This run uses the ASAP7 PDK with modified .lib files. The gates' delay, capacitance and power values were changed, so the results differ from those of the original ASAP7. The other PDK files (.lef, .gds, wire RC) are unchanged.

File: src/rtl/page_cache_pkg.sv
// Shared types and width helpers for the parametrised page cache front end.
package page_cache_pkg;

    typedef enum logic [2:0] {
        IDLE   = 3'd0,
        LATCH  = 3'd1,
        LOOKUP = 3'd2,
        ACCESS = 3'd3,
        FILL   = 3'd4
    } state_e;

    function automatic int page_width(input int lo_w, input int hi_w, input int ofs_w);
        return lo_w + hi_w - ofs_w;
    endfunction

    function automatic int slot_width(input int entries);
        return $clog2(entries);
    endfunction

endpackage

File: src/rtl/page_cache_tags.sv
// Fully associative tag table: parallel compare, lowest-index hit, victim choice
// (first invalid slot, else round-robin) plus install and invalidate-all.
module page_cache_tags
    import page_cache_pkg::*;
#(
    parameter int ENTRIES = 4,
    parameter int PAGE_W  = 14,
    parameter int PRELOAD = 1,
    localparam int SLOT_W = slot_width(ENTRIES)
) (
    input  logic              clk,
    input  logic              rst_n,
    input  logic [PAGE_W-1:0] lookup_page,
    output logic              hit,
    output logic [SLOT_W-1:0] hit_slot,
    output logic [SLOT_W-1:0] victim_slot,
    input  logic              install,
    input  logic [SLOT_W-1:0] install_slot,
    input  logic [PAGE_W-1:0] install_page,
    input  logic              inv_all
);

    logic [PAGE_W-1:0]  tag_q [ENTRIES];
    logic [PAGE_W-1:0]  tag_d [ENTRIES];
    logic [ENTRIES-1:0] valid_q, valid_d;
    logic [ENTRIES-1:0] match;
    logic [SLOT_W-1:0]  rr_q, rr_d;

    generate
        for (genvar gi = 0; gi < ENTRIES; gi++) begin : g_cmp
            assign match[gi] = valid_q[gi] && (tag_q[gi] == lookup_page);
        end
    endgenerate

    // Descending scans so the lowest matching / lowest invalid index wins.
    always_comb begin
        hit         = |match;
        hit_slot    = '0;
        victim_slot = rr_q;
        for (int i = ENTRIES - 1; i >= 0; i--) begin
            if (match[i]) begin
                hit_slot = SLOT_W'(i);
            end
            if (!valid_q[i]) begin
                victim_slot = SLOT_W'(i);
            end
        end
    end

    // The pointer only moves when a live mapping is displaced.
    always_comb begin
        tag_d   = tag_q;
        valid_d = valid_q;
        rr_d    = rr_q;
        if (install) begin
            tag_d[install_slot]   = install_page;
            valid_d[install_slot] = 1'b1;
            if (valid_q[install_slot]) begin
                rr_d = rr_q + 1'b1;
            end
        end
        if (inv_all) begin
            valid_d = '0;
        end
    end

    always_ff @(posedge clk) begin
        if (!rst_n) begin
            for (int i = 0; i < ENTRIES; i++) begin
                tag_q[i] <= (PRELOAD != 0) ? PAGE_W'(i) : '0;
            end
            valid_q <= (PRELOAD != 0) ? '1 : '0;
            rr_q    <= '0;
        end else begin
            tag_q   <= tag_d;
            valid_q <= valid_d;
            rr_q    <= rr_d;
        end
    end

endmodule

File: src/rtl/page_cache_mmu.sv
// Bus-side page cache front end: latches {bank,addr}, looks the page up, runs the
// fill handshake on a miss and issues a single-cycle SRAM enable per bus access.
module page_cache_mmu
    import page_cache_pkg::*;
#(
    parameter int LO_W        = 16,
    parameter int HI_W        = 8,
    parameter int OFS_W       = 10,
    parameter int ENTRIES     = 4,
    parameter int SRAM_ADDR_W = 6,
    parameter int PRELOAD     = 1,
    parameter int CNT_W       = 16,
    localparam int PAGE_W     = page_width(LO_W, HI_W, OFS_W),
    localparam int SLOT_W     = slot_width(ENTRIES)
) (
    input  logic                   fpgaClk,
    input  logic                   fpgaRst_n,
    input  logic [LO_W-1:0]        a,
    input  logic [HI_W-1:0]        d,
    output logic                   phi2,
    output logic [SRAM_ADDR_W-1:0] sram_addr,
    output logic                   sram_ce,
    output logic                   fill_req,
    output logic [PAGE_W-1:0]      fill_page,
    output logic [SLOT_W-1:0]      fill_slot,
    input  logic                   fill_ack,
    input  logic                   inv,
    output logic [CNT_W-1:0]       hit_cnt,
    output logic [CNT_W-1:0]       miss_cnt
);

    localparam int ADDR_W = LO_W + HI_W;

    state_e                 state_q, state_d;
    logic [ADDR_W-1:0]      addr_q, addr_d;
    logic [SRAM_ADDR_W-1:0] sram_addr_q, sram_addr_d;
    logic                   sram_ce_q, sram_ce_d;
    logic                   fill_req_q, fill_req_d;
    logic [PAGE_W-1:0]      fill_page_q, fill_page_d;
    logic [SLOT_W-1:0]      fill_slot_q, fill_slot_d;
    logic [CNT_W-1:0]       hit_cnt_q, hit_cnt_d;
    logic [CNT_W-1:0]       miss_cnt_q, miss_cnt_d;
    logic                   inv_pend_q, inv_pend_d;

    logic [PAGE_W-1:0]      lookup_page;
    logic                   tag_hit;
    logic [SLOT_W-1:0]      hit_slot, victim_slot;
    logic                   install, inv_all;

    assign lookup_page = addr_q[ADDR_W-1:OFS_W];

    page_cache_tags #(
        .ENTRIES (ENTRIES),
        .PAGE_W  (PAGE_W),
        .PRELOAD (PRELOAD)
    ) u_tags (
        .clk          (fpgaClk),
        .rst_n        (fpgaRst_n),
        .lookup_page  (lookup_page),
        .hit          (tag_hit),
        .hit_slot     (hit_slot),
        .victim_slot  (victim_slot),
        .install      (install),
        .install_slot (fill_slot_q),
        .install_page (fill_page_q),
        .inv_all      (inv_all)
    );

    always_comb begin
        state_d     = state_q;
        addr_d      = addr_q;
        sram_addr_d = sram_addr_q;
        fill_req_d  = fill_req_q;
        fill_page_d = fill_page_q;
        fill_slot_d = fill_slot_q;
        hit_cnt_d   = hit_cnt_q;
        miss_cnt_d  = miss_cnt_q;
        inv_pend_d  = inv_pend_q | inv;
        install     = 1'b0;
        inv_all     = 1'b0;
        unique case (state_q)
            IDLE:   state_d = LATCH;
            LATCH: begin
                addr_d  = {d, a};
                state_d = LOOKUP;
            end
            LOOKUP: begin
                if (tag_hit) begin
                    state_d     = ACCESS;
                    sram_addr_d = SRAM_ADDR_W'(hit_slot);
                    if (hit_cnt_q != {CNT_W{1'b1}}) begin
                        hit_cnt_d = hit_cnt_q + 1'b1;
                    end
                end else begin
                    state_d     = FILL;
                    fill_req_d  = 1'b1;
                    fill_page_d = lookup_page;
                    fill_slot_d = victim_slot;
                    if (miss_cnt_q != {CNT_W{1'b1}}) begin
                        miss_cnt_d = miss_cnt_q + 1'b1;
                    end
                end
            end
            FILL: begin
                if (fill_ack) begin
                    install     = 1'b1;
                    fill_req_d  = 1'b0;
                    sram_addr_d = SRAM_ADDR_W'(fill_slot_q);
                    state_d     = ACCESS;
                end
            end
            ACCESS: state_d = IDLE;
            default: state_d = IDLE;
        endcase
        // Invalidation waits for the bus cycle to end so an in-flight access keeps its slot.
        if (state_q == IDLE || state_d == IDLE) begin
            inv_all    = inv_pend_q | inv;
            inv_pend_d = 1'b0;
        end
        sram_ce_d = (state_d == ACCESS);
    end

    always_ff @(posedge fpgaClk) begin
        if (!fpgaRst_n) begin
            state_q     <= IDLE;
            addr_q      <= '0;
            sram_addr_q <= '0;
            sram_ce_q   <= 1'b0;
            fill_req_q  <= 1'b0;
            fill_page_q <= '0;
            fill_slot_q <= '0;
            hit_cnt_q   <= '0;
            miss_cnt_q  <= '0;
            inv_pend_q  <= 1'b0;
        end else begin
            state_q     <= state_d;
            addr_q      <= addr_d;
            sram_addr_q <= sram_addr_d;
            sram_ce_q   <= sram_ce_d;
            fill_req_q  <= fill_req_d;
            fill_page_q <= fill_page_d;
            fill_slot_q <= fill_slot_d;
            hit_cnt_q   <= hit_cnt_d;
            miss_cnt_q  <= miss_cnt_d;
            inv_pend_q  <= inv_pend_d;
        end
    end

    assign phi2      = (state_q == LOOKUP) || (state_q == FILL) || (state_q == ACCESS);
    assign sram_addr = sram_addr_q;
    assign sram_ce   = sram_ce_q;
    assign fill_req  = fill_req_q;
    assign fill_page = fill_page_q;
    assign fill_slot = fill_slot_q;
    assign hit_cnt   = hit_cnt_q;
    assign miss_cnt  = miss_cnt_q;

endmodule
File: config.mk
export PLATFORM = asap7
export DESIGN_NAME = page_cache_mmu
export DESIGN_NICKNAME = d
export VERILOG_FILES = /design/src/rtl/page_cache_pkg.sv /design/src/rtl/page_cache_tags.sv /design/src/rtl/page_cache_mmu.sv
export SDC_FILE = /design/constraint.sdc
export NUM_CORES = 1
export LEC_CHECK = 0
export ABC_AREA = 1
export BUFFER_PORTS_ARGS = -buffer_cell BUFx2_ASAP7_75t_R
export CORE_MARGIN = 0.75
export CORE_UTILIZATION = 60
export CORNER = TC
export CTS_BUF_LIST = BUFx16f_ASAP7_75t_R
export DETAILED_ROUTE_END_ITERATION = 7
export PLACE_DENSITY_LB_ADDON = 0.15
export REMOVE_ABC_BUFFERS = 1
export SYNTH_ARGS = -nofsm -noshare
export SYNTH_HDL_FRONTEND = slang
export SYNTH_SLANG_ARGS = --single-unit
export TC_NLDM_LIB_FILES = /design/modified/asap7sc7p5t_AO_RVT_TT_nldm_211120.lib /design/modified/asap7sc7p5t_INVBUF_RVT_TT_nldm_220122.lib /design/modified/asap7sc7p5t_OA_RVT_TT_nldm_211120.lib /design/modified/asap7sc7p5t_SIMPLE_RVT_TT_nldm_211120.lib /design/modified/asap7sc7p5t_SEQ_RVT_TT_nldm_220123.lib
File: constraint.sdc
# times in ps, capacitances in fF
create_clock -name fpgaClk -period 730 [get_ports fpgaClk]
set_input_delay 109.5 -clock fpgaClk [delete_from_list [all_inputs] [get_ports fpgaClk]]
set_output_delay 109.5 -clock fpgaClk [all_outputs]
set_load 0.5 [all_outputs]
File: asap7_excerpts/config.mk
# From asap7/config.mk (excerpt)
# A value set with ?= is a default, which the design's own settings replace.
export DONT_USE_CELLS          = *x1p*_ASAP7* *xp*_ASAP7*
export DONT_USE_CELLS          += SDF* ICG*
export PLACE_DENSITY ?= 0.60
export MIN_ROUTING_LAYER       ?= M2
export MIN_CLK_ROUTING_LAYER   ?= M4
export MAX_ROUTING_LAYER       ?= M7
File: asap7_excerpts/tech.lef
# From asap7/lef/asap7_tech_1x_201209.lef (excerpt)
LAYER M2
  TYPE ROUTING ;
  DIRECTION HORIZONTAL ;
  WIDTH 0.018 ;
  PITCH 0.045 0.036 ;
END M2
LAYER M3
  TYPE ROUTING ;
  DIRECTION VERTICAL ;
  PITCH 0.036 ;
  WIDTH 0.018 ;
END M3
LAYER M4
  TYPE ROUTING ;
  DIRECTION HORIZONTAL ;
  PITCH 0.048 ;
  WIDTH 0.024 ;
END M4
LAYER M5
  TYPE ROUTING ;
  DIRECTION VERTICAL ;
  PITCH 0.048 ;
  WIDTH 0.024 ;
END M5
LAYER M6
  TYPE ROUTING ;
  DIRECTION HORIZONTAL ;
  PITCH 0.064 ;
  WIDTH 0.032 ;
END M6
LAYER M7
  TYPE ROUTING ;
  DIRECTION VERTICAL ;
  PITCH 0.064 ;
  WIDTH 0.032 ;
  TYPE ROUTING ;
  DIRECTION VERTICAL ;
END M7
# From asap7/lef/asap7sc7p5t_28_R_1x_220121a.lef (excerpt)
SITE asap7sc7p5t
  CLASS CORE ;
  SIZE 0.054 BY 0.270 ;
END asap7sc7p5t
File: asap7_excerpts/setRC.tcl
# From asap7/setRC.tcl (excerpt)
# Resistance in kohm and capacitance in fF, per um of wire. Final timing uses extracted values instead.
set_layer_rc -layer M2 -resistance 4.62311E-02 -capacitance 1.84542E-01
set_layer_rc -layer M3 -resistance 3.63251E-02 -capacitance 1.53955E-01
set_layer_rc -layer M4 -resistance 2.03083E-02 -capacitance 1.89434E-01
set_layer_rc -layer M5 -resistance 1.93005E-02 -capacitance 1.71593E-01
set_layer_rc -layer M6 -resistance 1.18619E-02 -capacitance 1.76146E-01
set_layer_rc -layer M7 -resistance 1.25311E-02 -capacitance 1.47030E-01
set_wire_rc -signal -resistance 3.23151E-02 -capacitance 1.73323E-01
set_wire_rc -clock -resistance 5.13971E-02 -capacitance 1.44549E-01
File: asap7_excerpts/modified/cells.lib
/* modified .lib: these are not the original PDK's values */
/* An excerpt, not the whole library; the values are the modified ones that the flow read. It holds,
   for a selection of cell families, the type with the most instances after synthesis (run 1). It
   also covers part of the worst setup path after layout (run 1). Some of that path's arcs have
   their delay table, with only the index points near the path's slews and loads. Further tables are
   examples, with their first few index points only. Units and nominal conditions, the same in each
   file, are given once. Other cells, attributes and tables are omitted. */
/* /design/modified/asap7sc7p5t_AO_RVT_TT_nldm_211120.lib (modified) */
library (asap7sc7p5t_AO_RVT_TT_nldm_211120) {
  delay_model : table_lookup;
  capacitive_load_unit (1,ff);
  leakage_power_unit : "1pW";
  time_unit : "1ps";
  voltage_unit : "1V";
  input_threshold_pct_fall : 50;
  input_threshold_pct_rise : 50;
  nom_voltage : 0.7;
  output_threshold_pct_fall : 50;
  output_threshold_pct_rise : 50;
  slew_lower_threshold_pct_fall : 10;
  slew_lower_threshold_pct_rise : 10;
  slew_upper_threshold_pct_fall : 90;
  slew_upper_threshold_pct_rise : 90;
  lu_table_template (delay_template_7x7_x1) {
    variable_1 : input_net_transition;
    variable_2 : total_output_net_capacitance;
  }
  power_lut_template (power_template_7x7_x1) {
    variable_1 : input_transition_time;
    variable_2 : total_output_net_capacitance;
  }
  cell (AO21x1_ASAP7_75t_R) {
    area : 0.08748;
    pin (Y) {
      direction : output;
      function : "(A1 * A2) + (B)";
      timing () {
        related_pin : "A2";
        timing_sense : positive_unate;
        timing_type : combinational;
        cell_fall (delay_template_7x7_x1) {
          index_1 ("160, 320");
          index_2 ("0.72, 1.44");
          values ( \
            "37.0221, 39.9137", \
            "47.9896, 51.2877" \
          );
        }
      }
    }
    pin (A1) {
      direction : input;
      capacitance : 0.633868;
      rise_capacitance : 0.633868;
      fall_capacitance : 0.624126;
    }
    pin (A2) {
      direction : input;
      capacitance : 0.649823;
      rise_capacitance : 0.649823;
      fall_capacitance : 0.649355;
    }
    pin (B) {
      direction : input;
      capacitance : 0.65064;
      rise_capacitance : 0.643541;
      fall_capacitance : 0.65064;
    }
  }
  cell (AOI21x1_ASAP7_75t_R) {
    area : 0.11664;
    leakage_power () {
      value : 119.341;
    }
    pin (Y) {
      direction : output;
      function : "(!A1 * !B) + (!A2 * !B)";
      internal_power () {
        related_pin : "B";
        when : "(!A1 * !A2)";
        rise_power (power_template_7x7_x1) {
          index_1 ("5, 10, 20");
          index_2 ("0.36, 0.72, 1.44");
          values ( \
            "0.329754, 0.334885, 0.341146", \
            "0.322286, 0.328667, 0.334441", \
            "0.321945, 0.321866, 0.323869" \
          );
        }
      }
    }
    pin (A1) {
      direction : input;
      capacitance : 1.26827;
      rise_capacitance : 1.25267;
      fall_capacitance : 1.26827;
    }
    pin (A2) {
      direction : input;
      capacitance : 1.09815;
      rise_capacitance : 1.09815;
      fall_capacitance : 1.09721;
    }
    pin (B) {
      direction : input;
      capacitance : 1.29318;
      rise_capacitance : 1.29318;
      fall_capacitance : 1.29094;
    }
  }
}
/* /design/modified/asap7sc7p5t_INVBUF_RVT_TT_nldm_220122.lib (modified) */
library (asap7sc7p5t_INVBUF_RVT_TT_nldm_211120) {
  lu_table_template (delay_template_7x7_x1) {
    variable_1 : input_net_transition;
    variable_2 : total_output_net_capacitance;
  }
  cell (BUFx2_ASAP7_75t_R) {
    area : 0.0729;
    leakage_power () {
      value : 110.505;
    }
    pin (Y) {
      direction : output;
      function : "A";
      timing () {
        related_pin : "A";
        timing_sense : positive_unate;
        timing_type : combinational;
        cell_rise (delay_template_7x7_x1) {
          index_1 ("5, 10");
          index_2 ("1.44, 2.88, 5.76");
          values ( \
            "12.6829, 15.1661, 19.6407", \
            "14.0143, 16.4452, 21.0019" \
          );
        }
      }
    }
    pin (A) {
      direction : input;
      capacitance : 0.619764;
      rise_capacitance : 0.619764;
      fall_capacitance : 0.619707;
    }
  }
  cell (INVx1_ASAP7_75t_R) {
    area : 0.04374;
    leakage_power () {
      value : 27.6258;
    }
    pin (Y) {
      direction : output;
      function : "!A";
      timing () {
        related_pin : "A";
        timing_sense : negative_unate;
        timing_type : combinational;
        cell_fall (delay_template_7x7_x1) {
          index_1 ("40, 80, 160");
          index_2 ("11.52, 23.04");
          values ( \
            "62.2398, 105.246", \
            "78.922, 121.983", \
            "106.87, 156.01" \
          );
        }
      }
    }
    pin (A) {
      direction : input;
      capacitance : 0.756312;
      rise_capacitance : 0.756312;
      fall_capacitance : 0.755969;
    }
  }
}
/* /design/modified/asap7sc7p5t_OA_RVT_TT_nldm_211120.lib (modified) */
library (asap7sc7p5t_OA_RVT_TT_nldm_211120) {
  lu_table_template (delay_template_7x7_x1) {
    variable_1 : input_net_transition;
    variable_2 : total_output_net_capacitance;
  }
  power_lut_template (power_template_7x7_x1) {
    variable_1 : input_transition_time;
    variable_2 : total_output_net_capacitance;
  }
  cell (OA21x2_ASAP7_75t_R) {
    area : 0.10206;
    leakage_power () {
      value : 200.939;
    }
    pin (Y) {
      direction : output;
      function : "(A1 * B) + (A2 * B)";
      timing () {
        related_pin : "A1";
        timing_sense : positive_unate;
        timing_type : combinational;
        cell_rise (delay_template_7x7_x1) {
          index_1 ("5, 10, 20");
          index_2 ("1.44, 2.88");
          values ( \
            "15.7762, 18.5345", \
            "16.9137, 19.6702", \
            "19.3896, 22.1042" \
          );
        }
      }
      internal_power () {
        related_pin : "B";
        when : "(!A1 * A2)";
        rise_power (power_template_7x7_x1) {
          index_1 ("5, 10, 20");
          index_2 ("1.44, 2.88, 5.76");
          values ( \
            "0.169916, 0.178127, 0.186458", \
            "0.166293, 0.174257, 0.182801", \
            "0.1622, 0.165886, 0.175166" \
          );
        }
      }
    }
    pin (A1) {
      direction : input;
      capacitance : 0.704449;
      rise_capacitance : 0.694874;
      fall_capacitance : 0.704449;
    }
    pin (A2) {
      direction : input;
      capacitance : 0.742812;
      rise_capacitance : 0.741583;
      fall_capacitance : 0.742812;
    }
    pin (B) {
      direction : input;
      capacitance : 0.727271;
      rise_capacitance : 0.727271;
      fall_capacitance : 0.717691;
    }
  }
}
/* /design/modified/asap7sc7p5t_SIMPLE_RVT_TT_nldm_211120.lib (modified) */
library (asap7sc7p5t_SIMPLE_RVT_TT_nldm_211120) {
  lu_table_template (delay_template_7x7_x1) {
    variable_1 : input_net_transition;
    variable_2 : total_output_net_capacitance;
  }
  cell (AND3x1_ASAP7_75t_R) {
    area : 0.08748;
    leakage_power () {
      value : 92.6992;
    }
    pin (Y) {
      direction : output;
      function : "(A * B * C)";
      timing () {
        related_pin : "A";
        timing_sense : positive_unate;
        timing_type : combinational;
        cell_rise (delay_template_7x7_x1) {
          index_1 ("40, 80, 160");
          index_2 ("5.76, 11.52, 23.04");
          values ( \
            "39.3281, 56.2379, 89.876", \
            "44.4237, 61.557, 95.2217", \
            "51.4242, 68.5471, 102.559" \
          );
        }
      }
    }
    pin (A) {
      direction : input;
      capacitance : 0.566165;
      rise_capacitance : 0.565538;
      fall_capacitance : 0.566165;
    }
    pin (B) {
      direction : input;
      capacitance : 0.530894;
      rise_capacitance : 0.530894;
      fall_capacitance : 0.519457;
    }
    pin (C) {
      direction : input;
      capacitance : 0.530198;
      rise_capacitance : 0.530198;
      fall_capacitance : 0.517706;
    }
  }
  cell (NAND2x1_ASAP7_75t_R) {
    area : 0.08748;
    leakage_power () {
      value : 51.0919;
    }
    pin (Y) {
      direction : output;
      function : "(!A) + (!B)";
      timing () {
        related_pin : "B";
        timing_sense : negative_unate;
        timing_type : combinational;
        cell_rise (delay_template_7x7_x1) {
          index_1 ("10, 20");
          index_2 ("0.72, 1.44");
          values ( \
            "9.24742, 11.9834", \
            "12.1106, 15.2697" \
          );
        }
      }
    }
    pin (A) {
      direction : input;
      capacitance : 0.950576;
      rise_capacitance : 0.950576;
      fall_capacitance : 0.915812;
    }
    pin (B) {
      direction : input;
      capacitance : 0.950718;
      rise_capacitance : 0.949289;
      fall_capacitance : 0.950718;
    }
  }
  cell (NOR2x1_ASAP7_75t_R) {
    area : 0.08748;
    leakage_power () {
      value : 60.7265;
    }
    pin (Y) {
      direction : output;
      function : "(!A * !B)";
      timing () {
        related_pin : "A";
        timing_sense : negative_unate;
        timing_type : combinational;
        cell_rise (delay_template_7x7_x1) {
          index_1 ("5, 10, 20");
          index_2 ("0.72, 1.44");
          values ( \
            "7.31197, 9.52236", \
            "8.49657, 10.7244", \
            "10.3774, 12.8564" \
          );
        }
      }
    }
    pin (A) {
      direction : input;
      capacitance : 1.2517;
      rise_capacitance : 1.20468;
      fall_capacitance : 1.2517;
    }
    pin (B) {
      direction : input;
      capacitance : 1.27147;
      rise_capacitance : 1.27147;
      fall_capacitance : 1.26839;
    }
  }
  cell (OR3x1_ASAP7_75t_R) {
    area : 0.08748;
    leakage_power () {
      value : 85.9443;
    }
    pin (Y) {
      direction : output;
      function : "(A) + (B) + (C)";
      timing () {
        related_pin : "A";
        timing_sense : positive_unate;
        timing_type : combinational;
        cell_rise (delay_template_7x7_x1) {
          index_1 ("5, 10");
          index_2 ("0.72, 1.44, 2.88");
          values ( \
            "12.3734, 15.2195, 20.6281", \
            "13.9318, 16.7725, 22.1896" \
          );
        }
      }
    }
    pin (A) {
      direction : input;
      capacitance : 0.67432;
      rise_capacitance : 0.67432;
      fall_capacitance : 0.67193;
    }
    pin (B) {
      direction : input;
      capacitance : 0.630491;
      rise_capacitance : 0.617587;
      fall_capacitance : 0.630491;
    }
    pin (C) {
      direction : input;
      capacitance : 0.630817;
      rise_capacitance : 0.616709;
      fall_capacitance : 0.630817;
    }
  }
  cell (TIELOx1_ASAP7_75t_R) {
    area : 0.04374;
    leakage_power () {
      value : 1.3907;
    }
    pin (L) {
      direction : output;
      function : "0";
    }
  }
  cell (XOR2x2_ASAP7_75t_R) {
    area : 0.16038;
    leakage_power () {
      value : 220.151;
    }
    pin (Y) {
      direction : output;
      function : "(A * !B) + (!A * B)";
      timing () {
        related_pin : "A";
        timing_sense : positive_unate;
        timing_type : combinational;
        when : "!B";
        cell_rise (delay_template_7x7_x1) {
          index_1 ("5, 10");
          index_2 ("1.44, 2.88, 5.76");
          values ( \
            "23.9652, 28.0296, 34.9953", \
            "25.2202, 29.2818, 36.2474" \
          );
        }
      }
    }
    pin (A) {
      direction : input;
      capacitance : 0.810337;
      rise_capacitance : 0.738449;
      fall_capacitance : 0.810337;
    }
    pin (B) {
      direction : input;
      capacitance : 0.855387;
      rise_capacitance : 0.855387;
      fall_capacitance : 0.848617;
    }
  }
}
/* /design/modified/asap7sc7p5t_SEQ_RVT_TT_nldm_220123.lib (modified) */
library (asap7sc7p5t_SEQ_RVT_TT_nldm_220123) {
  lu_table_template (delay_template_7x7) {
    variable_1 : input_net_transition;
    variable_2 : total_output_net_capacitance;
  }
  power_lut_template (passive_power_template_7x1) {
    variable_1 : input_transition_time;
  }
  cell (DFFHQNx1_ASAP7_75t_R) {
    area : 0.2916;
    leakage_power () {
      value : 218.25;
    }
    pin (QN) {
      direction : output;
      function : "IQN";
      timing () {
        related_pin : "CLK";
        timing_sense : non_unate;
        timing_type : rising_edge;
        cell_rise (delay_template_7x7) {
          index_1 ("5, 10");
          index_2 ("5.76, 11.52, 23.04, 46.08");
          values ( \
            "63.5122, 84.0744, 123.791, 202.767", \
            "65.0182, 85.5805, 125.294, 204.277" \
          );
        }
      }
    }
    pin (CLK) {
      direction : input;
      capacitance : 0.550694;
      rise_capacitance : 0.550382;
      fall_capacitance : 0.550694;
      internal_power () {
        when : "(!D * !QN)";
        fall_power (passive_power_template_7x1) {
          index_1 ("5, 10, 20");
          values ( \
            "0.757465, 0.752935, 0.745148" \
          );
        }
      }
    }
    pin (D) {
      direction : input;
      capacitance : 0.648234;
      rise_capacitance : 0.648234;
      fall_capacitance : 0.644619;
    }
    ff (IQN,IQNN) {
      clocked_on : "CLK";
      next_state : "!D";
    }
  }
}
The following results are with the modified .lib, not the original.
### Yosys cells after proc, flatten, opt, wreduce, memory -nomap -nowiden

Cells that the tools add are included.

| storage, ports and cells | value |
|---|---|
| bits of input ports | 28 |
| bits in registers | 146 |
| logic and storage cells | 92 |
| output and inout bits | 57 |

| cells by class | value |
|---|---|
| bitwise logic cells | 5 |
| equal/unequal tests | 14 |
| add/subtract/negate cells | 3 |
| mux-type cells | 29 |
| reduce and logical (&&, ||, !) cells | 21 |
| $lt $le $gt $ge | 4 |

Operators with widths:

| kind | number |
|---|---|
| 56-bit bitwise mux | 1 |
| 14-bit == test | 4 |
| 16-bit by 1-bit adder with 16-bit output, second input constant | 2 |
| 16-bit != test, second input constant | 2 |
| 14-bit demux with 2-bit select | 1 |
| 2-bit two-way mux | 8 |
| 14-bit two-way mux | 1 |
| 6-bit two-way mux | 2 |
| 3-bit one-hot mux with 4 select lines | 1 |
| 6-bit one-hot mux with 2 select lines | 1 |
| 3-bit AND reduction | 4 |
| 3-bit by 2-bit == test with 1-bit output, second input constant | 3 |
| 4-bit two-way mux | 2 |
| 1-bit two-way mux | 7 |
| 1-bit logical AND | 6 |
| 3-bit zero test | 2 |
| 3-bit two-way mux | 2 |
| 2-bit != test, second input constant | 3 |
| 4-bit bitwise OR | 1 |
| 2-bit AND reduction | 2 |
| 2-bit nonzero test | 2 |
| 4-bit OR reduction | 1 |
| 3-bit by 1-bit == test with 1-bit output, second input constant | 1 |
| 3-bit == test, second input constant | 1 |
| 13 further kinds | 16 |

### Logic depth before layout (Yosys ltp)

Gate-level depths: netlist (run 1).

| logic depth | value |
|---|---|
| word-level depth | 9 |
| depth in mapped cells | 15 |
| depth with buffers taken out | 12 |

### Modules after synthesis

From an unflattened synthesis (run 1), not the netlist that was laid out.

| second synthesis, totals | value |
|---|---|
| cells, all modules | 835 |
| area total of the unflattened synthesis | 105.122 µm² |

Modules (own cells, without submodules):

| module | area each (µm²) | sequential area each (µm²) | times used | cells each |
|---|---|---|---|---|
| page_cache_tags | 53.159 | 18.079 | 1 | 419 |
| page_cache_mmu | 51.963 | 20.412 | 1 | 416 |

### Worst setup path before layout (run 1)

No wires, ideal clock.

| path | value |
|---|---|
| path type | reg2reg |
| start | register addr_q[22] |
| end | register miss_cnt_q[10], in the netlist miss_cnt[10] |
| buffers on the path | 2 |
| cell stages (with the launch flop) | 14 |
| arrival | 263.7 ps |
| data required time | 711.7 ps |
| library setup time | 18.3 ps |
| clock period less this slack | 282.1 ps |
| setup slack | 447.9 ps |
| cells stage by stage | DFFHQNx1 > INVx4 > AO21x1 > NOR2x1 > NAND2x1 > NOR2x1 > NAND2x2 > NAND2x2 > NOR2x2 > AND3x1 > BUFx6f > BUFx12f > NAND2x2 > AOI21x1 |

| on the way | value |
|---|---|
| longest elaborated chain between the ends | 5 |
| elaborated cells between the ends (all ways) | 11 |
| those cells by class | eq/ne (4); bitwise (1); reduce/logical (6) |

RTL lines:

| element | line | source |
|---|---|---|
| from (decl) | page_cache_mmu.sv:35 | `logic [ADDR_W-1:0] addr_q, addr_d;` |
| from (signal assigned) | page_cache_mmu.sv:137 | `addr_q <= addr_d;` |
| 14-bit == test | page_cache_tags.sv:31 | `assign match[gi] = valid_q[gi] && (tag_q[gi] == lookup_page);` |
| 1-bit logical AND | page_cache_tags.sv:31 |  |
| 4-bit OR reduction * | page_cache_tags.sv:37 | `hit = \|match;` |
| 1-bit NOT (no line) * | n/a |  |
| 3-bit AND reduction (no line) * | n/a |  |
| to (signal assigned) | page_cache_mmu.sv:144 | `miss_cnt_q <= miss_cnt_d;` |
| to (decl) | page_cache_mmu.sv:42 | `logic [CNT_W-1:0] miss_cnt_q, miss_cnt_d;` |

Every way passes the cells marked *; elsewhere a longest branch is shown, timed or not.
A chain may end at the register's enable or synchronous reset.

### Worst setup path after layout (run 1)

| path | value |
|---|---|
| start | register state_q[0] |
| end | register u_tags.valid_q[2] |

| on the way | value |
|---|---|
| longest elaborated chain between the ends | 6 |
| elaborated cells between the ends (all ways) | 12 |
| those cells by class | eq/ne (3); mux (5); reduce/logical (4) |

RTL lines:

| element | line | source |
|---|---|---|
| from (decl) | page_cache_mmu.sv:34 | `state_e state_q, state_d;` |
| from (signal assigned) | page_cache_mmu.sv:136 | `state_q <= state_d;` |
| 3-bit == test (tied with other cells) | page_cache_mmu.sv:81 | `unique case (state_q)` |
| 3-bit one-hot mux with 4 select lines | page_cache_mmu.sv:81 |  |
| 3-bit zero test | page_cache_mmu.sv:116 | `if (state_q == IDLE \|\| state_d == IDLE) begin` |
| 1-bit logical OR | page_cache_mmu.sv:116 |  |
| 1-bit two-way mux | page_cache_mmu.sv:116 |  |
| 4-bit two-way mux / 2-bit nonzero test (equally long branches) | n/a |  |
| to (signal assigned) | page_cache_tags.sv:72 | `valid_q <= (PRELOAD != 0) ? '1 : '0;` |
| to (signal assigned) | page_cache_tags.sv:76 | `valid_q <= valid_d;` |
| to (decl) | page_cache_tags.sv:25 | `logic [ENTRIES-1:0] valid_q, valid_d;` |

Parallel ways exist; a longest one is shown, timed or not.

### Cells and area after synthesis (run 1), for the excerpt's cell types

Cells by type:

| cell | number | area of all instances (µm²) |
|---|---|---|
| DFFHQNx1 | 132 | 38.491 |
| INVx1 | 92 | 4.024 |
| OA21x2 | 59 | 6.022 |
| AOI21x1 | 58 | 6.765 |
| NOR2x1 | 52 | 4.549 |
| AND3x1 | 44 | 3.849 |
| AO21x1 | 44 | 3.849 |
| NAND2x1 | 44 | 3.849 |
| BUFx2 | 39 | 2.843 |
| XOR2x2 | 26 | 4.170 |
| OR3x1 | 16 | 1.400 |
| TIELOx1 | 1 | 0.044 |
| other types (22) | 224 | 29.204 |
| total | 831 | 109.058 |

### Slew, load and delay along the final worst setup path (run 1)

With extracted wires. A load is pins plus wire; the timer also models wire resistance, so a delay can differ from the table's value at that load.

| start of the path | value |
|---|---|
| path type | reg2reg |
| launch clock arrival | 44.7 ps |

Arc by arc:

| cell | pins | edges | input wire delay (ps) | input transition (ps) | fanout | load capacitance (fF) | cell delay (ps) | output arrival (ps) |
|---|---|---|---|---|---|---|---|---|
| DFFHQNx1 | CLK -> QN | rise -> rise | 0.0 | 8.4 | 18 | 17.96 | 105.6 | 150.2 |
| AND3x1 | B -> Y | rise -> rise | 1.0 | 150.8 | 11 | 8.67 | 56.6 | 207.8 |
| AND3x1 | A -> Y | rise -> rise | 1.9 | 64.3 | 16 | 17.31 | 74.6 | 284.3 |
| INVx1 | A -> Y | rise -> fall | 2.1 | 122.6 | 14 | 18.60 | 119.0 | 405.4 |
| AO21x1 | A2 -> Y | fall -> fall | 5.2 | 178.9 | 1 | 1.01 | 39.5 | 450.1 |
| NAND2x1 | B -> Y | fall -> rise | 0.1 | 13.0 | 1 | 0.76 | 10.3 | 460.5 |

| at the end point | value |
|---|---|
| arrival | 460.5 ps |
| data required time | 755.5 ps |
| setup slack | 295.0 ps |

The following results are with the modified .lib, not the original.
==> results of run 1 <==
[layout by cell type (no fill, tap or decap), types with 19 or more instances in the layout]
master      n
AND3x1     44
AO21x1     44
AOI21x1    58
BUFx16f    21
BUFx2      70
DFFHQNx1  132
INVx1      93
NAND2x1    44
NAND3x1    19
NOR2x1     52
OA21x2     59
OAI21x1    43
OAI22x1    25
XOR2x2     26
[final cells by class]
cell class                 instances  area (um2)
multi-input combinational        525        59.3
fill                             924        58.5
sequential                       132        38.5
clock buffer                      21        6.74
inverter                         114        5.63
timing repair buffer              73        5.42
tap                               98        2.86
clock inverter                    10       0.714
tie                                4       0.175
[routing by layer]
layer,up-vias,track usage (%),share of wire (%)
M6,0,0,0
M7,-,0,0
M5,0,2.87,2.3
M1,2787,-,-
M3,485,24.9,49
M2,4020,29.1,38
M4,60,3.61,11
[final timing paths]
| check | start | to | cells past startpoint |
|---|---|---|---|
| setup reg to reg | state_q[0]$_SDFF_PN0_ | u_tags.valid_q[2]$_SDFFE_PN1P_ | 5 |
| setup / recovery | state_q[0]$_SDFF_PN0_ | u_tags.valid_q[2]$_SDFFE_PN1P_ | 5 |
| hold reg to reg | u_tags.tag_q[45]$_SDFFE_PN0P_ | u_tags.tag_q[45]$_SDFFE_PN0P_ | 1 |
| hold / removal | u_tags.tag_q[45]$_SDFFE_PN0P_ | u_tags.tag_q[45]$_SDFFE_PN0P_ | 1 |
[power by group through the flow]
stage          Clock [uW]  Sequential (uW)  Combinational (uW)
5_1_grt               283              434                 351
3_3_place_gp            0              436                 331
4_1_cts               276              432                 336
2_1_floorplan           0              429                 279
6_report              275              432                 336
3_5_place_dp            0              437                 334
[registers in the layout, indices dropped and copies added (netlist names)]
signal,cells
u_tags.valid_q,4
hit_cnt,16
addr_q,14
sram_ce,1
sram_addr,2
miss_cnt,16
fill_page,14
u_tags.tag_q,56
fill_req,1
inv_pend_q,1
u_tags.rr_q,2
state_q,3
fill_slot,2
[through the flow]
stage / setup slack, ps / cells / hold slack [ps] / power, uW
floorplan: 187 / 775 / 45.7 / 708
global placement: 311 / 946 / 46.6 / 767
detailed placement: 308 / 946 / 47.4 / 771
CTS: 304 / 977 / 47.4 / 1040
global route: 283 / 977 / 48.0 / 1070
finish: 295 / 977 / 47.6 / 1040
[kinds of logic (layout without fill, tap and decap cells)]
| family | Yosys count | in the layout | share of synthesized area [%] |
|---|---|---|---|
| AO/OA/AOI/OAI | 264 | 264 | 27.8 |
| AND/OR/NAND/NOR | 215 | 215 | 19.6 |
| buffers and inverters | 173 | 218 | 10.3 |
| flip-flops | 132 | 132 | 35.3 |
| XOR/XNOR | 46 | 46 | 6.98 |
| other | 1 | 4 | 0.0401 |
==> results.cfg, run 1 <==
[power]
sw_frac_of_total_pct = 37.7
p_sw_uw = 393
intPower_uw = 650
pwr-share-clk_pct = 26.4
p_leak_uw = 0.102
power.density_nw_per_um2 = 8740
pwr-share-comb_pct = 32.2
vdd_drop_max_mv = 3.09
power_frac_seq_pct = 41.4

[sta]
rsz0062_at_grt = no
clock.fmax_mhz = 2300
fin_crit_sh_pct = 59.6
fin_skew_ps = 6.06
finalSetupViolCount = 0
finalMaxSlewViolations = 0
hold_viol = 0
fin_setup_tns_ps = 0
slew_headroom_pct = 17.8
tightestPinTransition_ps = 263
period_minus_slack_ps = 435

[cells_and_area]
drive_gt1_share_pct = 30.0
area_growth_pct = 9.45
diodes = 0
finalInstanceArea_um2 = 119
final_util_pct = 67.1
nets = 895

[critical_path]
crit_path_top_delay_cell = INVx1
cpPeakStageDelay_ps = 119
crit_top_cell = AND3x1
cp.arrival_ps = 461
start_kind = flop
cp_cell_sequence = AND3x1 -> AND3x1 -> INVx1 -> AO21x1 -> NAND2x1
r2r_slack_ps = 295
worstPathRequired_ps = 755
endpoint_kind = flop
crit_buf_inv = 1
cp_max_fo = 18
cp_top_family = simple AND/OR/NAND/NOR gates
path_class = flop to flop

[floorplan]
initial_core_util_pct = 61.3
die_h_um = 15.0
die-area_um2 = 224
ios = 85
fp.coreArea_um2 = 178
die_w_um = 15.0
row_count = 49

[yosys]
synth-async-reset-ratio_pct = 0
netlist_area_um2 = 109
ys_top_cells_by_count = DFFHQNx1, INVx1, OA21x2
synth.area.top_cells = DFFHQNx1, AOI21x1, OA21x2
ys_types = 34
synth_seq_area_share_pct = 35.3
netlist_instances = 831
yosysTopAreaCell = DFFHQNx1
ys_ff_latch = 132
syn_area_per_cell_um2 = 0.131
synth.most_common_cell = DFFHQNx1
synth_top_area_share_pct = 35.3
yosysWarnings = 1
synthFlopType = DFFHQNx1

[detailed_routing]
finalWirelength_um = 2240
drtIter0Drc = 153
drc_errors = 0
vias = 7352
ant_nets = 0
firstDrtPassIters = 4
avgViaCountPerCell = 7.53
wl_m4_um = 250
wl_m3_um = 1090
wl_per_cell_um = 2.29
routedLengthm2_um = 843

[cts]
htreeDepth = 4
clockBufferDepth = 2
postCtsSetupBuffers = 0
cts_sinks = 132
path_clk_slew_ps = 8
numCtsBuffers = 17
cts_tree = built
clock_latency_ps = 47
cts_root_buffer = BUFx16f
cts_hold_buf = 0
cts_resized = 0

[outcome]
status = finished clean

[global_route]
grt_pass1_vias = 6951
grt_usage_pct = 12.4
grt_pass1_wl_um = 3540
grt_overflow_total = 0
grt_max_degree = 62

[placed_design]
dpl.hpwl_um = 1540
io_buffers = 70
gp_congestion = 0.571
placed_area_um2 = 112

[worst_hold_path]
hold_path.class = flop to flop

[job]
maxCapViolations = 0
Power figures use the tool's default switching activity.
==> run 2: changes to the inputs <==
--- a/config.mk
+++ b/config.mk
@@ -5,10 +5,10 @@
 export SDC_FILE = /design/constraint.sdc
 export NUM_CORES = 1
 export LEC_CHECK = 0
-export ABC_AREA = 1
+export ABC_AREA = 0
 export BUFFER_PORTS_ARGS = -buffer_cell BUFx2_ASAP7_75t_R
 export CORE_MARGIN = 0.75
-export CORE_UTILIZATION = 60
+export CORE_UTILIZATION = 59
 export CORNER = TC
 export CTS_BUF_LIST = BUFx16f_ASAP7_75t_R
 export DETAILED_ROUTE_END_ITERATION = 7
==> constraint.sdc (replaced) <==
# times in ps, capacitances in fF
create_clock -name fpgaClk -period 440 [get_ports fpgaClk]
set_input_delay 66 -clock fpgaClk [delete_from_list [all_inputs] [get_ports fpgaClk]]
set_output_delay 66 -clock fpgaClk [all_outputs]
set_load 0.5 [all_outputs]
The following results are with the modified .lib, not the original.
==> results.cfg, run 2 <==
[outcome]
status = finished clean

[detailed_routing]
finalWirelength_um = 1710
firstDrtPassIters = 4
ant_nets = 0
wl_per_cell_um = 2.00
avgViaCountPerCell = 7.43
vias = 6334
drtIter0Drc = 126
drc_errors = 0

[sta]
clock.fmax_mhz = 2570
period_minus_slack_ps = 389
tightestPinTransition_ps = 166
fin_setup_tns_ps = 0
finalSetupViolCount = 0
hold_viol = 0
fin_skew_ps = 4.55
finalMaxSlewViolations = 0
rsz0062_at_grt = no
slew_headroom_pct = 48.0
fin_crit_sh_pct = 88.4

[power]
pwr-share-clk_pct = 35.8
p_sw_uw = 322
vdd_drop_max_mv = 3.48
intPower_uw = 880
p_leak_uw = 0.0923
power.density_nw_per_um2 = 11500
sw_frac_of_total_pct = 26.8
power_frac_seq_pct = 47.4
pwr-share-comb_pct = 16.9

[placed_design]
gp_congestion = 0.572
placed_area_um2 = 97.1
io_buffers = 70
dpl.hpwl_um = 1170

[yosys]
synth.most_common_cell = DFFHQNx1
netlist_instances = 689
synth.area.top_cells = DFFHQNx1, OA211x2, NAND2x1
synth-async-reset-ratio_pct = 0
synthXorXnorAreaFrac_pct = 7.60
synth_top_area_share_pct = 42.2
synthAdderAreaFrac_pct = 0
synth_comb_area_leader = simple AND/OR/NAND/NOR gates
syn_area_per_cell_um2 = 0.132
ys_ff_latch = 132
yosysTopAreaCell = DFFHQNx1
ys_top_cells_by_count = DFFHQNx1, OA211x2, INVx1
ys_types = 29
yosysWarnings = 1
synth_seq_area_share_pct = 42.2
synth_compound_area_share_pct = 20.9
synthFlopType = DFFHQNx1
synth_simple_gate_area_share_pct = 21.5
netlist_area_um2 = 91.2

[cells_and_area]
diodes = 0
largest_reg_flops = 56
nets = 779
layout_common_cells = DFFHQNx1, INVx1, OA211x2
final_common_cell = DFFHQNx1
multi_input_area_um2 = 45.5
area_growth_pct = 14.2
num-fill-cells = 743
max_flop_register = u_tags.tag_q
regArea_um2 = 38.5
drive_gt1_share_pct = 38.3
finalInstanceArea_um2 = 104

[floorplan]
die-area_um2 = 194
die_w_um = 13.9
initial_core_util_pct = 60.4
fp.coreArea_um2 = 151
row_count = 45
die_h_um = 13.9
ios = 85

[cts]
cts_tree = built
cts_resized = 0
postCtsSetupBuffers = 0
clockBufferDepth = 2
cts_root_buffer = BUFx16f
htreeDepth = 4
cts_sinks = 132
path_clk_slew_ps = 9
clock_latency_ps = 45
numCtsBuffers = 17
cts_hold_buf = 0

[critical_path]
worstPathRequired_ps = 477
crit_top_cell = OR4x1
cp_max_fo = 32
start_kind = flop
cp.arrival_ps = 426
endpoint_kind = flop
crit_path_top_delay_cell = DFFHQNx1
cpPeakStageDelay_ps = 62
path_class = flop to flop
cp_cell_sequence = XOR2x2 -> OR4x1 -> OR4x1 -> NOR3x1 -> OR5x1 -> BUFx3 -> BUFx6f -> NAND2x1 -> OA211x2

[global_route]
grt_overflow_total = 0
grt_max_degree = 74
grt_usage_pct = 11.1
grt_pass1_vias = 5831
grt_pass1_wl_um = 2740

[worst_hold_path]
hold_path.class = input port to flop

[job]
maxCapViolations = 0
==> run 2: power by group through the flow <==
stage | combinational (uW) | clock (uW) | sequential [uW]
2_1_floorplan | 160 | 0 | 573
3_3_place_gp | 199 | 0 | 578
3_5_place_dp | 201 | 0 | 578
4_1_cts | 203 | 432 | 570
5_1_grt | 212 | 445 | 571
6_report | 203 | 430 | 570
==> run 2: path summary, 6_finish.rpt <==
kind	start	end	slack, ps	cells past startpoint
setup / recovery	addr_q[19]$_SDFFE_PN0P_	fill_page[12]$_SDFFE_PN0P_	51	9
hold / removal	inv	inv_pend_q$_SDFF_PP0_	46	2
setup reg to reg	addr_q[19]$_SDFFE_PN0P_	fill_page[12]$_SDFFE_PN0P_	51	9
hold reg to reg	hit_cnt[12]$_SDFFE_PN0P_	hit_cnt[12]$_SDFFE_PN0P_	50	1
==> run 2: cells by family (layout without fill, tap and decap cells) <==
kind of cell / count (synthesis) / after routing
AOI/OAI and AO/OA: 163 / 163
and+or+nand+nor: 215 / 215
other: 1 / 4
DFF: 132 / 132
xor gates and xnor gates: 43 / 43
buffers and inverters: 135 / 206
==> run 2: cell type report <==
cell class / instances / share of cell area (%)
tap: 90 / 2.52
timing repair buffer: 81 / 5.94
clock buffer: 20 / 6.16
sequential: 132 / 37.0
inverter: 94 / 3.95
tie: 4 / 0.168
multi-input combinational: 421 / 43.7
clock inverter: 11 / 0.588
==> run 2: per-stage QoR <==
stage	hold WS [ps]	util, %	std cells	total power (uW)	setup WS (ps)
after floorplan	48.1	-	651	733	-14.3
after CTS	45.9	69.0	853	1200	54.0
after detailed placement	50.7	64.4	822	779	56.5
final	46.2	69.0	853	1200	51.1
after global routing	45.3	69.0	853	1230	43.3
after global placement	49.8	64.4	822	777	58.7
==> run 2: critical path: cells and delay by family (launching register included) <==
kind,cells,cell delay [ps]
compound gates,1,28
simple gates,5,184
xor+xnor,1,38
flops,1,62
buf+inv,2,53
==> run 2: per-layer routing <==
| layer | global-route usage (%) | wire length [um] |
|---|---|---|
| M3 | 21.2 | 831 |
| M6 | 0 | 0 |
| M5 | 3.73 | 56 |
| M7 | 0 | 0 |
| M2 | 26.0 | 656 |
| M4 | 3.23 | 165 |
==> run 3: changes to the inputs <==
--- a/config.mk
+++ b/config.mk
@@ -16,5 +16,7 @@
 export REMOVE_ABC_BUFFERS = 1
 export SYNTH_ARGS = -nofsm -noshare
 export SYNTH_HDL_FRONTEND = slang
+export SYNTH_HIERARCHICAL = 1
+export SYNTH_MINIMUM_KEEP_SIZE = 0
 export SYNTH_SLANG_ARGS = --single-unit
 export TC_NLDM_LIB_FILES = /design/modified/asap7sc7p5t_AO_RVT_TT_nldm_211120.lib /design/modified/asap7sc7p5t_INVBUF_RVT_TT_nldm_220122.lib /design/modified/asap7sc7p5t_OA_RVT_TT_nldm_211120.lib /design/modified/asap7sc7p5t_SIMPLE_RVT_TT_nldm_211120.lib /design/modified/asap7sc7p5t_SEQ_RVT_TT_nldm_220123.lib
The following results are with the modified .lib, not the original.
==> results.cfg, run 3 <==
[placed_design]
dpl.hpwl_um = 1110
dp_cells = 827
io_buffers = 70
gp_congestion = 0.572

[cts]
clockBufferDepth = 2
cts_sinks = 132
cts_resized = 0
htreeDepth = 4
cts_root_buffer = BUFx16f
cts_hold_buf = 0
cts_tree = built
clock_latency_ps = 47
path_clk_slew_ps = 8
postCtsSetupBuffers = 0
numCtsBuffers = 17

[critical_path]
path_class = flop to flop
cp_max_fo = 5
cp.arrival_ps = 446
worstPathRequired_ps = 468
start_kind = flop
endpoint_kind = flop

[floorplan]
die_h_um = 14.0
die_w_um = 14.0
initial_core_util_pct = 60.8
die-area_um2 = 195
row_count = 45
ios = 85
fp.coreArea_um2 = 151

[sta]
fin_setup_tns_ps = 0
tightestPinTransition_ps = 133
fin_skew_ps = 6.80
slew_headroom_pct = 58.5
finalMaxSlewViolations = 0
period_minus_slack_ps = 417
fin_crit_sh_pct = 94.9
rsz0062_at_grt = no
clock.fmax_mhz = 2400
hold_viol = 0
finalSetupViolCount = 0

[global_route]
grt_overflow_total = 0
grt_usage_pct = 10.3
grt_pass1_vias = 5794
grt_pass1_wl_um = 2620
grt_max_degree = 67

[detailed_routing]
avgViaCountPerCell = 7.24
vias = 6201
firstDrtPassIters = 4
finalWirelength_um = 1600
drtIter0Drc = 163
wl_m3_um = 797
wl_m4_um = 126
ant_nets = 0
drc_errors = 0
highest_layer = M5
wl_per_cell_um = 1.87
routedLengthm2_um = 639

[yosys]
netlist_instances = 684
yosysTopAreaCell = DFFHQNx1
netlist_area_um2 = 91.8
ys_top_cells_by_count = DFFHQNx1, NAND2x1, OA211x2
synth_seq_area_share_pct = 41.9
ys_ff_latch = 132
syn_area_per_cell_um2 = 0.134
ys_types = 34
synth_top_area_share_pct = 41.9
yosysWarnings = 33
synth.most_common_cell = DFFHQNx1
synthFlopType = DFFHQNx1
synth-async-reset-ratio_pct = 0
synth.area.top_cells = DFFHQNx1, OA211x2, NAND2x1

[cells_and_area]
final_common_cell = DFFHQNx1
final_util_pct = 69.3
area_growth_pct = 14.0
max_flop_register = u_tags/tag_q
drive_gt1_share_pct = 37.2
layout_common_cells = DFFHQNx1, NAND2x1, OA211x2
largest_reg_flops = 56
fin_cells = 857
diodes = 0
nets = 784

[power]
power.density_nw_per_um2 = 11300
p_leak_uw = 0.0920
vdd_drop_max_mv = 4.28

[job]
maxCapViolations = 0

[outcome]
status = finished clean

[worst_hold_path]
hold_path.class = input port to flop
## run 3: critical path, cell delays in order, from the launching register on
cell      delay (ps)
DFFHQNx1          47
INVx1             38
XNOR2x2           46
OR4x1             43
OR2x2             27
OA31x2            20
NAND2x1           18
INVx1             13
OR3x1             39
OR5x1             59
OR3x1             37
AOI21x1           12
## run 3: final timing paths
path                                          startpoint                        to  slack, ps  depth (start not counted)
worst max-delay path             addr_q[19]$_SDFFE_PN0P_  hit_cnt[15]$_SDFFE_PN0P_         23                         11
worst min-delay path                                d[5]   addr_q[21]$_SDFFE_PN0P_         42                          2
worst max register to register   addr_q[19]$_SDFFE_PN0P_  hit_cnt[15]$_SDFFE_PN0P_         23                         11
worst min register to register  hit_cnt[15]$_SDFFE_PN0P_  hit_cnt[15]$_SDFFE_PN0P_         51                          1
## run 3: final cells by class
class,count,area [um2]
flip-flops and latches,132,38.5
multi-input cells,424,46.3
fillers,740,46.3
tie cells,4,0.175
repair buffers,93,7.23
clock buffers,17,5.45
clock inverters,13,0.656
well taps,90,2.62
inverters,84,3.67
## run 3: cells by family (layout without fill, tap and decap cells)
family | after synthesis | after routing | share of synthesized area, %
buffers and inverters | 127 | 207 | 7.53
XOR/XNOR | 47 | 47 | 8.39
AND/OR/NAND/NOR | 209 | 209 | 20.7
AO/OA/AOI/OAI | 168 | 168 | 21.4
flip-flops | 132 | 132 | 41.9
other | 1 | 4 | 0.0477
## run 3: power by group
part	internal [uW]	switching, uW	total, uW
Sequential	535	22.3	557
Combinational	108	129	237
Clock	211	172	383
Total	853	324	1180
## run 3: metrics by stage
step	setup WS, ps	cell area (um2)	total power, uW	hold WS (ps)
2_1_floorplan	-65.1	88.7	751	48.2
3_3_place_gp	30.4	98.5	799	49.9
3_5_place_dp	24.8	98.5	802	50.9
4_1_cts	20.2	105	1180	38.4
5_1_grt	5.29	105	1210	40.0
6_report	22.6	105	1180	42.3
## run 3: layer usage
layer	up-vias	GRT usage, %
M7	-	0
M6	0	0
M4	61	3.63
M1	2442	-
M5	0	2.94
M2	3354	22.9
M3	344	20.9
